===== src/rtl/pipeline_pkg.sv =====
// Shared pipeline definitions.
//   NOP           : canonical RISC-V no-op (addi x0, x0, 0), used for bubbles
//   fetch_state_t : state of the fetch skid buffer (RUN / STALLED)
//   if_id_t       : IF/ID register layout, shared with the decode stage
package pipeline_pkg;

    localparam int XLEN = 32;
    localparam int PC_WIDTH = 8;

    localparam logic [31:0] NOP = 32'h0000_0013;

    typedef enum logic {
        RUN     = 1'b0,
        STALLED = 1'b1
    } fetch_state_t;

    typedef struct packed {
        logic [XLEN-1:0]     instr;
        logic [PC_WIDTH-1:0] pc;
        logic [PC_WIDTH-1:0] pc_plus4;
        logic                valid;
    } if_id_t;

endpackage


===== src/rtl/fetch_skid.sv =====
// One-entry skid buffer for the instruction-memory read data.
// The memory keeps re-reading the held PC while decode is stalled, so the
// word that was in flight when the stall began must be captured here and
// replayed when the stall releases.
// Ports:
//   clk, rst    : clock, synchronous active-high reset
//   stall       : decode cannot accept this cycle
//   flush       : redirect; discard any captured word
//   imem_rdata  : raw memory read data (belongs to the address issued last cycle)
//   instr_out   : instruction for the IF/ID register (skid while STALLED)
module fetch_skid
    import pipeline_pkg::*;
#(
    parameter int DATA_WIDTH = 32
) (
    input  logic                  clk,
    input  logic                  rst,
    input  logic                  stall,
    input  logic                  flush,
    input  logic [DATA_WIDTH-1:0] imem_rdata,
    output logic [DATA_WIDTH-1:0] instr_out
);

    fetch_state_t          state_reg;
    logic [DATA_WIDTH-1:0] skid_reg;

    always_ff @(posedge clk) begin
        if (rst) begin
            state_reg <= RUN;
            skid_reg  <= '0;
        end else if (flush) begin
            // The captured word belongs to the squashed path.
            state_reg <= RUN;
            skid_reg  <= '0;
        end else if (stall) begin
            // Capture only on the first stalled cycle; afterwards imem_rdata
            // reflects a re-read of the held PC, not the in-flight word.
            if (state_reg == RUN) begin
                skid_reg  <= imem_rdata;
                state_reg <= STALLED;
            end
        end else begin
            state_reg <= RUN;
        end
    end

    assign instr_out = (state_reg == STALLED) ? skid_reg : imem_rdata;

endmodule


===== src/rtl/fetch_stage.sv =====
// Instruction-fetch stage: PC register, synchronous instruction-memory
// addressing and the IF/ID pipeline register.
// Ports:
//   clk, rst     : clock, synchronous active-high reset
//   next_pc      : PC chosen by the PC mux for the next cycle
//   stall        : decode cannot accept; hold PC and IF/ID
//   flush        : redirect taken; squash in-flight fetch and IF/ID
//   pc           : current PC register
//   imem_addr    : instruction-memory read address (equals pc)
//   imem_rdata   : memory data, one cycle after the address
//   instr_d      : IF/ID instruction
//   pc_d         : IF/ID PC
//   pc_plus4_d   : pc_d + 4, wrapping at ADDRESS_WIDTH bits
//   valid_d      : IF/ID holds a real instruction
module fetch_stage
    import pipeline_pkg::*;
#(
    parameter int                      ADDRESS_WIDTH = 8,
    parameter int                      DATA_WIDTH    = 32,
    parameter logic [ADDRESS_WIDTH-1:0] RESET_PC     = '0
) (
    input  logic                     clk,
    input  logic                     rst,
    input  logic [ADDRESS_WIDTH-1:0] next_pc,
    input  logic                     stall,
    input  logic                     flush,
    output logic [ADDRESS_WIDTH-1:0] pc,
    output logic [ADDRESS_WIDTH-1:0] imem_addr,
    input  logic [DATA_WIDTH-1:0]    imem_rdata,
    output logic [DATA_WIDTH-1:0]    instr_d,
    output logic [ADDRESS_WIDTH-1:0] pc_d,
    output logic [ADDRESS_WIDTH-1:0] pc_plus4_d,
    output logic                     valid_d
);

    localparam logic [DATA_WIDTH-1:0]    NOP_WORD = DATA_WIDTH'(NOP);
    localparam logic [ADDRESS_WIDTH-1:0] FOUR     = ADDRESS_WIDTH'(4);

    logic [ADDRESS_WIDTH-1:0] pc_reg;
    logic [ADDRESS_WIDTH-1:0] f_pc_reg;     // address issued last cycle
    logic                     f_valid_reg;  // that read is live (not squashed)

    logic [DATA_WIDTH-1:0]    instr_d_reg;
    logic [ADDRESS_WIDTH-1:0] pc_d_reg;
    logic [ADDRESS_WIDTH-1:0] pc_plus4_d_reg;
    logic                     valid_d_reg;

    logic [DATA_WIDTH-1:0]    fetched_instr;

    fetch_skid #(
        .DATA_WIDTH (DATA_WIDTH)
    ) u_skid (
        .clk        (clk),
        .rst        (rst),
        .stall      (stall),
        .flush      (flush),
        .imem_rdata (imem_rdata),
        .instr_out  (fetched_instr)
    );

    always_ff @(posedge clk) begin
        if (rst) begin
            pc_reg         <= RESET_PC;
            f_pc_reg       <= '0;
            f_valid_reg    <= 1'b0;
            instr_d_reg    <= NOP_WORD;
            pc_d_reg       <= '0;
            pc_plus4_d_reg <= FOUR;
            valid_d_reg    <= 1'b0;
        end else if (flush) begin
            // pc_d / pc_plus4_d deliberately hold; only the valid bit and
            // instruction are squashed.
            pc_reg      <= next_pc;
            f_valid_reg <= 1'b0;
            instr_d_reg <= NOP_WORD;
            valid_d_reg <= 1'b0;
        end else if (!stall) begin
            pc_reg         <= next_pc;
            f_pc_reg       <= pc_reg;
            f_valid_reg    <= 1'b1;
            instr_d_reg    <= f_valid_reg ? fetched_instr : NOP_WORD;
            pc_d_reg       <= f_pc_reg;
            pc_plus4_d_reg <= f_pc_reg + FOUR;
            valid_d_reg    <= f_valid_reg;
        end
    end

    assign pc         = pc_reg;
    assign imem_addr  = pc_reg;
    assign instr_d    = instr_d_reg;
    assign pc_d       = pc_d_reg;
    assign pc_plus4_d = pc_plus4_d_reg;
    assign valid_d    = valid_d_reg;

endmodule


===== config.mk =====
export PLATFORM = ihp-sg13g2
export DESIGN_NAME = fetch_stage
export DESIGN_NICKNAME = d
export VERILOG_FILES = /design/src/rtl/pipeline_pkg.sv /design/src/rtl/fetch_skid.sv /design/src/rtl/fetch_stage.sv
export SDC_FILE = /design/constraint.sdc
export NUM_CORES = 1
export LEC_CHECK = 0
export BUFFER_PORTS_ARGS = -buffer_cell sg13g2_buf_2
export CAP_MARGIN = 20
export CORE_AREA = 17 17 140 143
export DETAILED_ROUTE_END_ITERATION = 7
export DIE_AREA = 0 0 157 160
export PLACE_DENSITY = 0.86
export SLEW_MARGIN = 30
export SYNTH_ARGS = -nofsm -noshare
export SYNTH_HDL_FRONTEND = slang
export SYNTH_SLANG_ARGS = --single-unit
export TNS_END_PERCENT = 50

===== constraint.sdc =====
create_clock -name clk -period 1.44 [get_ports clk]
set_clock_uncertainty 0.15 [all_clocks]
set_input_delay 0.072 -clock clk [delete_from_list [all_inputs] [get_ports clk]]
set_output_delay 0.072 -clock clk [all_outputs]
set_load 0.01 [all_outputs]

# Word-level counts from Yosys, hierarchy flattened

Index checks and enable logic that the tools add are counted.

Output and inout bits: 65
Flip-flop bits (word level): 99

Equal/unequal tests: 1
Bitwise gates (word level): 2
Add/sub/neg operators: 1
Reduce and logical (&&, ||, !) cells: 2
Muxes and demuxes: 5

Operators by type and width:

| kind                                           | number |
|---|---|
| 2-to-1 mux 32 bit                              | 2 |
| 2-to-1 mux 8 bit                               | 2 |
| adder 8 x 3 -> 8 bit (second input constant)   | 1 |
| != test 2 x 1 -> 1 bit (second input constant) | 1 |
| inverter 1 bit                                 | 2 |
| AND reduction 2 bit                            | 1 |
| OR reduction 2 bit                             | 1 |
| 2-to-1 mux 1 bit                               | 1 |

# Logic depth before layout (Yosys ltp)

Gate-level depths: netlist (run 1).

Depth in word-level cells: 2
Depth in mapped cells: 7

# Hierarchy

A second synthesis (run 1) with hierarchy kept.

Cells, all modules: 451
Area total of the unflattened synthesis: 8648.1 um^2

By module, submodules not included:

| module      | cells an instance | seq. area each (um^2) | area an instance (um^2) | instances |
|---|---|---|---|---|
| fetch_stage | 269               | 3135.3                | 5117.3                  | 1 |
| fetch_skid  | 182               | 1616.6                | 3530.8                  | 1 |

# Least setup slack after synthesis (run 1)

Ideal clock, no wire load.

Path kind: register to register
Start: register u_skid.state_reg
End: register instr_d_reg[10], in the netlist instr_d[10]
Setup slack: 0.377 ns
Clock period less this slack: 1.063 ns
Required time: 1.172 ns
Buffers on the path: 2
Cell stages (with the launch flop): 6
Data arrival time: 0.795 ns
Path through: dfrbpq_1 > buf_2 > buf_1 > mux2_1 > a22oi_1 > inv_1

Longest elaborated chain between the ends: 2

Ends and longest elaborated chain:

| element                  | RTL line          | source |
|---|---|---|
| start: declaration       | fetch_skid.sv:24  | `fetch_state_t state_reg;` |
| start signal: assignment | fetch_skid.sv:29  | `state_reg <= RUN;` |
| start signal: assignment | fetch_skid.sv:33  | `state_reg <= RUN;` |
| start signal: assignment | fetch_skid.sv:40  | `state_reg <= STALLED;` |
| 2-to-1 mux 32 bit        | -                 |  |
| 2-to-1 mux 32 bit        | fetch_stage.sv:81 | `instr_d_reg <= f_valid_reg ? fetched_instr : NOP_WORD;` |
| end signal: assignment   | fetch_stage.sv:81 |  |
| end: declaration         | fetch_stage.sv:43 | `logic [DATA_WIDTH-1:0] instr_d_reg;` |

No other way between the ends.
A chain may end at the register's enable or synchronous reset.

# Worst setup path after layout (run 1)

Start: input rst
End: register pc_reg[7], in the netlist imem_addr[7]

RTL lines:

| element                | RTL line          | source |
|---|---|---|
| start: declaration     | fetch_stage.sv:23 | `input logic rst,` |
| end signal: assignment | fetch_stage.sv:73 | `pc_reg <= next_pc;` |
| end signal: assignment | fetch_stage.sv:78 | `pc_reg <= next_pc;` |
| end: declaration       | fetch_stage.sv:39 | `logic [ADDRESS_WIDTH-1:0] pc_reg;` |

No word-level cell between the ends.

==> metrics.txt, run 1 <==
worst min-delay path class in -> reg; fraction of layout cells with a size suffix above 1 around 18%; TritonCTS buffer count 17; R2R depth 4; first-pass GRT wire length roughly 27000 um; max_cap viols 0; Slew @ Worst Pin between 0.3 and 0.4 ns; detailed placer's ending HPWL 12400 um; Final min period 1.40 ns; most frequent cells after synthesis 114 x nand2_1, 97 x dfrbpq_1, 60 x a21oi_1; dominant cells by area after synthesis dfrbpq_1 60%, nand2_1 10%, a21oi_1 6.9%, mux2_1 6.6%, a22oi_1 4.4%; Fin. Hold Viols 0; Tcrit/Tclk final 97.1%; Synth cell types 24; pin count of the biggest net entering global routing 17; DR pass1 iterations 4; Worst IR Drop VDD 8500 uV; reg2reg start u_skid.state_reg$_SDFF_PP0_; routed vias/inst around 5.3; Max Freq 716 MHz; Buffers on Ports 108; Reg2Reg Setup Slack 0.21 ns; gr ovfl total 0; Pwr per Cell Area ~520 nW/um^2; Cells after Synth between 400 and 500; WL per Instance 23.0 um; Iter 0 DRT Violations around 270; Tap Cells 0; top_reg_cell synth dfrbpq_1; Final #Nets roughly 770; synth warn 1; max-fanout violation count 1; Arr. time, crit path between 1 and 1.5 ns; DRC Markers 0; Initial Util between 50% and 60%; Worst Hold Launch stall; status finished, violations left; area share of the largest cell type after synthesis roughly three fifths; CP required roughly 1.5 ns; Layout area overhead 37.5%; Die Span X 157 um; CP Capture Type register; # IOs approximately 110; Yosys top cell by area dfrbpq_1; Crit Path Class in -> reg; WHS Endpoint u_skid.skid_reg[20]$_SDFFE_PP0P_; Worst Hold Depth 4; # diodes 0; CP max FO 8; relative slew slack a little over four fifths; Mapped Avg Cell Area between 15 and 20 sq um; CTS tree built; total power about 5700 uW; vias in the first global route between 3000 and 4000; failing checks max-fanout violations; H-tree levels 4; P_leak 0.321 uW; clk sinks between 90 and 100; GRT Total Usage a little under a tenth; startpoint types input pin; ANT nets after route 0; Min Hold Slack about 0.0021 ns; mapped cell area 7920 sq um; routability cong. around 0.52; Final Util between 70% and 80%; overall die height 160 um; antenna violations before repair 0; FF-to-FF End u_skid.skid_reg[2]$_SDFFE_PP0P_; total die area around 25000 sq um; post-synthesis sequential area ratio roughly 60%; root buffer selected by CTS buf_4; number of synthesized register bits 97; Final Setup Violations 0; vias post-DR 3864; WL final 16900 um; most common cell in the netlist nand2_1; clock latency at the later pin of the worst-skew pair between 0.3 and 0.4 ns; RSZ-0062 raised after global routing false; Slew Limit Fails 0; clock buffer depth 2; setup TNS 0 ns; core area approximately 15000 sq um; row cnt 32; Reg clk slew, reported paths 0.04 ns
-- critical path, cell delays in order --
cell	delay, ns
dlygate4sd3_1	0.35
buf_2	0.08
buf_1	0.17
buf_1	0.19
buf_2	0.16
a21oi_1	0.05
dlygate4sd3_1	0.39
-- report_power, final --
part	switching, uW	total, uW	internal [uW]
logic	205	416	211
clock network	668	1540	869
registers	28.3	3730	3700
-- per-stage QoR --
step	cells	cell area, sq um	worst slack [ns]
detailed placement	647	9520	0.114
floorplan	538	8620	0.377
global placement	647	9520	0.200
finish	734	10900	0.0424
CTS	734	10900	0.0261
global route	734	10900	0.000367
-- layout by cell type, fill, tap and decap left out, types with 2 or more instances in the layout --
master,netlist,final
buf_2,12,111
xnor2_1,3,3
buf_1,22,38
tiehi,1,97
nor2_1,5,5
mux2_1,29,29
buf_8,3,16
or2_1,2,2
o21ai_1,7,7
nor3_1,2,2
inv_1,35,50
a22oi_1,32,32
nor2_2,2,2
dlygate4sd3_1,0,55
a21oi_1,60,60
nand2_1,114,114
xor2_1,2,2
nand2b_1,5,5
dfrbpq_1,97,97
-- cell families (layout without fill, tap and decap cells) --
logic type                after synthesis  in the layout  share of synthesized area [%]
xor gates and xnor gates                5              5                          0.916
muxes                                  29             29                           6.64
DFF                                    97             97                           60.0
other                                   1             97                         0.0916
AOI/OAI and AO/OA                     100            100                           12.2
and+or+nand+nor                       135            135                           12.9
buffers and inverters                  75            271                           7.24
-- cell type report --
cell class | instances | area [sq um]
Timing Repair Buffer | 204 | 2180
Clock inverter | 15 | 81.6
Inverter | 35 | 191
Sequential cell | 97 | 4750
Fill cell | 643 | 3910
Tie cell | 97 | 704
Clock buffer | 17 | 392
Multi-Input combinational cell | 269 | 2590
-- repair_timing --
item                                    in CTS  in global routing
hold endpoints to repair                    81                  0
setup buffers                                0                  0
gates resized for setup                      0                  2
endpoints found under the setup margin       0                  3
hold buffers                                55                  0
-- worst max path at each step --
stage,start,slack [ns],to,cells after the start
detailed placement,flush,0.11,instr_d[22]$_SDFFE_PP0N_,6
global route,rst,0.0004,imem_addr[7]$_SDFFE_PP0P_,7
global placement,stall,0.20,u_skid.skid_reg[14]$_SDFFE_PP0P_,5
floorplan,u_skid.state_reg$_SDFF_PP0_,0.38,instr_d[10]$_SDFFE_PP0N_,5
finish,rst,0.04,imem_addr[7]$_SDFFE_PP0P_,7
CTS,rst,0.03,imem_addr[7]$_SDFFE_PP0P_,7
-- layer usage --
layer / vias up / wire, um / track usage [%]
Metal1: 1994 / - / -
Metal2: 1754 / 9560 / 25.2
Metal3: 116 / 6680 / 13.0
Metal4: 0 / 656 / 0.105
Metal5: - / 0 / 0
Note: power is estimated with default switching activity, not from simulation.
==> run 2: changes to the inputs <==
Settings changed: HOLD_SLACK_MARGIN from default to 0.12, RECOVER_POWER from default to 25.
==> run 2 against run 1 <==
The flow still finishes with violations (max-fanout violations). Critical endpoint is now imem_addr[1]$_SDFFE_PP0P_. Maximum frequency shrank 1.9%. Largest power group unchanged. Non-clock buffer count grew 16. Via count grew 2.5%. Global-route usage grew 0.36 points. Combinational power grew 7.0%. Clock power is essentially flat.
==> metrics.txt, run 2 (same netlist as run 1, synthesis figures left out) <==
design area 11100 sq um (+1.8%); Initial Util 53.5% (unchanged); Final #Nets 781 (+2.1%); Tcrit/Tclk final 98.9% (+1.9 points); # IOs 109 (unchanged); H-tree levels 4 (unchanged); WL final 17600 um (+4.3%); DRC Markers 0 (unchanged); GRT Total Usage 9.62% (+0.36 points); Buffers on Ports 108 (unchanged); DR WL Metal4 754 um (+15%); RSZ-0062 raised after global routing false; overall die height 160 um (unchanged); # diodes 0 (unchanged); max_cap viols 0 (unchanged); relative slew slack 84.1% (-0.46 points); P_leak 0.310 uW (-3.4%); total die area 25100 sq um (unchanged); worst setup margin 0.0152 ns (-0.0273 ns); vias post-DR 3960 (+2.5%); Crit Path Class in -> reg; setup TNS 0 ns (unchanged); Arr. time, crit path 1.49 ns (+0.03 ns); Reg clk slew, reported paths 0.04 ns (about the same); most frequent cells in the layout 114 x nand2_1, 97 x dfrbpq_1, 97 x tiehi, 76 x buf_1, 72 x buf_2; DR pass1 iterations 4 (unchanged); Final Setup Violations 0 (unchanged); # Post-CTS Setup Buffers 0 (unchanged); pre-CTS setup slack 0.114 ns (unchanged); Max Freq 702 MHz (-1.9%); Pwr per Cell Area 515 nW/um^2 (-1.3%); WL per Instance 23.5 um (+2.1%); clock latency at the later pin of the worst-skew pair 0.33 ns (about the same); startpoint types input pin; status finished, violations left; row cnt 32 (unchanged); ANT nets after route 0 (unchanged); max-fanout violation count 1 (unchanged); Slew @ Worst Pin 0.399 ns (+0.0116 ns); worst min-delay path class in -> reg; CP Capture Type register; detailed placer's ending HPWL 12400 um (unchanged); antenna violations before repair 0 (unchanged); Metal2 Routed Length 10100 um (+5.6%); clk sinks 97 (unchanged); Final Util 74.9% (+1.3 points); commonest non-fill, non-tap cell in the layout nand2_1; Final min period 1.42 ns (+0.0273 ns); Layout area overhead 40.0%; root buffer selected by CTS buf_4; failing checks max-fanout violations; CTS Hold Bufs 71 (+29%); Worst IR Drop VDD 15100 uV (+78%); clock buffer depth 2 (unchanged); Tap Cells 0 (unchanged); Slew Limit Fails 0 (unchanged); Fin. Hold Viols 0 (unchanged); pin count of the biggest net entering global routing 17 (unchanged); vias in the first global route 3995 (+2.5%); Metal3 wire length 6770 um (+1.4%); CP max FO 1 (-7); Die Span X 157 um (unchanged); gr ovfl total 0 (unchanged); core area 14800 sq um (unchanged); Cell Area, Placed 9520 sq um (unchanged); TritonCTS buffer count 17 (unchanged); routed vias/inst 5.28 (+0.30%); first-pass GRT wire length 27900 um (+3.8%); CP required 1.51 ns (about the same); fraction of layout cells with a size suffix above 1 12.5% (-5.5 points); routability cong. 0.515 (unchanged); Iter 0 DRT Violations 251 (-7.7%); CTS tree built
## run 2: changes by cell type in the layout (fill, tap and decap cells not counted)
cell	change
buf_2	-39
buf_1	+38
dlygate4sd3_1	+16
buf_4	+1
## run 2: final timing paths
check / start / cells after the start / end / slack (ns)
worst min-delay path: stall / 5 / instr_d[25]$_SDFFE_PP0N_ / 0.07
worst max-delay path: next_pc[1] / 6 / imem_addr[1]$_SDFFE_PP0P_ / 0.02
worst min register to register: f_pc_reg[1]$_SDFFE_PP0P_ / 2 / pc_d[1]$_SDFFE_PP0P_ / 0.14
worst max register to register: f_valid_reg$_SDFFE_PP0N_ / 5 / valid_d$_SDFFE_PP0N_ / 0.09
## run 2: cell type report
class                           instances  area [sq um]
Clock buffer                           17           392
Multi-Input combinational cell        269          2590
Fill cell                             640          3710
Clock inverter                         15          81.6
Sequential cell                        97          4750
Timing Repair Buffer                  220          2380
Inverter                               35           191
Tie cell                               97           704
## run 2: where the power goes
part | total (uW) | internal [uW] | switching (uW)
Combinational | 445 | 232 | 213
Sequential | 3730 | 3700 | 28.3
Clock | 1540 | 869 | 668
Total | 5710 | 4800 | 909
## run 2: timing repair
| action | CTS | global route |
|---|---|---|
| gates resized for setup | 0 | 5 |
| setup endpoints to repair | 0 | 6 |
| hold endpoints to repair | 94 | 6 |
## run 2: metrics by stage
step	std cells	power (uW)	hold slack, ns
2_1_floorplan	538	3960	0.0236
3_3_place_gp	647	4070	0.0973
3_5_place_dp	647	4080	0.102
4_1_cts	750	5730	0.107
5_1_grt	750	5890	0.0742
6_report	750	5710	0.0695
## run 2: per-layer routing
metal   vias up  part of all wire [%]  GRT usage, %
Metal1     2027                     -             -
Metal4        3                   4.3         0.246
Metal5        -                 0.040             0
Metal2     1787                    57          26.3
Metal3      143                    38          13.2
## run 2: critical path: stages
cell           delay (ns)
dlygate4sd3_1        0.35
buf_2                0.08
nand2_1              0.06
dlygate4sd3_1        0.42
a21oi_1              0.12
dlygate4sd3_1        0.39
==> run 3: changes to the inputs <==
Settings changed: RECOVER_POWER 25 to default.
==> run 3 against run 2 <==
The flow still finishes with violations (max-fanout violations). Die area stayed put. Clock power barely moved. Via count fell by 0.40%. Maximum frequency is 0.70% higher. Design area grew 0.65%. Critical endpoint unchanged. Largest cell class unchanged.
==> metrics.txt, run 3 (same netlist as run 1, synthesis figures left out) <==
H-tree levels 4 (unchanged); Slew Limit Fails 0 (unchanged); relative slew slack 85.8% (+1.7 points); max_cap viols 0 (unchanged); DP Cell Count 647 (unchanged); Net Switching 908 uW (-0.18%); Max Freq 707 MHz (+0.70%); Final #Nets 781 (unchanged); WHS Endpoint instr_d[25]$_SDFFE_PP0N_; overall die height 160 um (unchanged); Slew @ Worst Pin 0.357 ns (-0.0417 ns); status finished, violations left; clock latency at the later pin of the worst-skew pair 0.33 ns (about the same); slowest stage cell, crit path dlygate4sd3_1; R2R depth 5 (unchanged); pre-CTS setup slack 0.114 ns (unchanged); Tcrit/Tclk final 98.3% (-0.69 points); startpoint types input pin; # diodes 0 (unchanged); first-pass GRT wire length 27900 um (unchanged); switching portion of total power 15.9% (-0.032 points); CP max FO 1 (unchanged); Sequential Power Share 65.3% (about the same); CTS tree built; detailed placer's ending HPWL 12400 um (unchanged); Pint 4810 uW (about the same); Buffers on Ports 108 (unchanged); FF-to-FF End valid_d$_SDFFE_PP0N_; Slowest Stage Delay on Critical Path 0.42 ns (about the same); RSZ-0062 raised after global routing false; antenna violations before repair 0 (unchanged); # IOs 109 (unchanged); setup TNS 0 ns (unchanged); CP Capture Type register; Cell Area, Placed 9520 sq um (unchanged); worst min-delay path class in -> reg; max-fanout violation count 1 (unchanged); Initial Util 53.5% (unchanged); commonest non-fill, non-tap cell in the layout nand2_1; GRT Total Usage 9.62% (unchanged); Tap Cells 0 (unchanged); Final Non-Filler Cells 750 (unchanged); Iter 0 DRT Violations 281 (+12%); Layout area overhead 40.9%; Fin. Hold Viols 0 (unchanged); Arr. time, crit path 1.48 ns (about the same); routed vias/inst 5.26 (-0.40%); CTS Hold Bufs 71 (unchanged); Worst Hold Depth 5 (unchanged); reg2reg start f_valid_reg$_SDFFE_PP0N_; clock buffer depth 2 (unchanged); # Post-CTS Setup Buffers 0 (unchanged); Die Span X 157 um (unchanged); WL per Instance 23.5 um (unchanged); vias in the first global route 3995 (unchanged); most frequent cells in the layout 114 x nand2_1, 112 x buf_2, 97 x dfrbpq_1, 97 x tiehi, 71 x dlygate4sd3_1; Min Hold Slack 0.0778 ns (+0.00826 ns); root buffer selected by CTS buf_4; P_leak 0.312 uW (+0.45%); total die area 25100 sq um (unchanged); Pwr per Cell Area 512 nW/um^2 (-0.63%); failing checks max-fanout violations; Final min period 1.41 ns (-0.00994 ns); Reg clk slew, reported paths 0.04 ns (about the same); most used cell along the critical path dlygate4sd3_1; Combinational Power Share 7.8% (about the same); routability cong. 0.515 (unchanged); core area 14800 sq um (unchanged); Buf+Inv Stages, Crit Path 4 (unchanged); Clk pwr share 26.9% (about the same); worst setup margin 0.0251 ns (+0.00994 ns); CP required 1.50 ns (about the same); Final Setup Violations 0 (unchanged); Worst IR Drop VDD 15100 uV (-0.27%); gr ovfl total 0 (unchanged); WL final 17600 um (unchanged); row cnt 32 (unchanged); Top delay family on crit path buffers and inverters; design area 11200 sq um (+0.65%); DR pass1 iterations 4 (unchanged); CP cell instances dlygate4sd3_1 -> buf_2 -> nand2_1 -> dlygate4sd3_1 -> a21oi_1 -> dlygate4sd3_1; DRC Markers 0 (unchanged); clk sinks 97 (unchanged); pin count of the biggest net entering global routing 17 (unchanged); vias post-DR 3944 (-0.40%); ANT nets after route 0 (unchanged); TritonCTS buffer count 17 (unchanged); fraction of layout cells with a size suffix above 1 17.9% (+5.3 points); Crit Path Class in -> reg; Worst Hold Launch stall; Reg2Reg Setup Slack 0.07 ns (-0.02 ns)
run 3: cell count changes in the layout (fill, tap and decap cells not counted):
cell   delta
buf_1    -40
buf_2    +40
run 3: layout make-up:
class                      count  area, sq um
sequential                    97         4750
fill                         616         3640
multi-input combinational    269         2590
timing repair buffer         220         2450
tie                           97          704
clock buffer                  17          392
inverter                      35          191
clock inverter                15         81.6
run 3: power groups by stage:
| stage | clock (uW) | sequential (uW) | combinational [uW] |
|---|---|---|---|
| floorplan | 0 | 3770 | 189 |
| global placement | 0 | 3770 | 301 |
| detailed placement | 0 | 3770 | 312 |
| CTS | 1570 | 3730 | 430 |
| global route | 1670 | 3730 | 489 |
| finish | 1540 | 3730 | 447 |
run 3: layer usage:
layer	up-vias	track usage (%)	routed length, um	share of wire, %
Metal5	-	0	0	0
Metal4	0	0.246	734	4.2
Metal3	149	13.2	6770	38
Metal2	1769	26.3	10100	57
Metal1	2026	-	-	-
run 3: worst max path at each step:
stage / from / end / slack [ns] / cells past startpoint
2_1_floorplan: u_skid.state_reg$_SDFF_PP0_ / instr_d[10]$_SDFFE_PP0N_ / 0.38 / 5
3_3_place_gp: stall / u_skid.skid_reg[14]$_SDFFE_PP0P_ / 0.20 / 5
3_5_place_dp: flush / instr_d[22]$_SDFFE_PP0N_ / 0.11 / 6
4_1_cts: f_valid_reg$_SDFFE_PP0N_ / valid_d$_SDFFE_PP0N_ / 0.008 / 5
5_1_grt: f_valid_reg$_SDFFE_PP0N_ / valid_d$_SDFFE_PP0N_ / 0.004 / 5
6_report: next_pc[1] / imem_addr[1]$_SDFFE_PP0P_ / 0.03 / 6
run 3: timing repair:
item                       CTS  global route
setup endpoints to repair    0             6
gates resized for setup      0             5
hold endpoints to repair    94             6
run 3: worst register-to-register path: cells and delay by family, from the launching register on:
| kind | cells | stage delay [ns] |
|---|---|---|
| AO/OA/AOI/OAI | 1 | 0.07 |
| buffers and inverters | 3 | 0.63 |
| flip-flops | 1 | 0.17 |
| AND/OR/NAND/NOR | 1 | 0.24 |
run 3: through the flow:
step           util (%)  total power, uW
3_5_place_dp       64.3             4080
3_3_place_gp       64.3             4070
2_1_floorplan         -             3960
4_1_cts            75.3             5730
5_1_grt            75.4             5890
6_report           75.4             5710
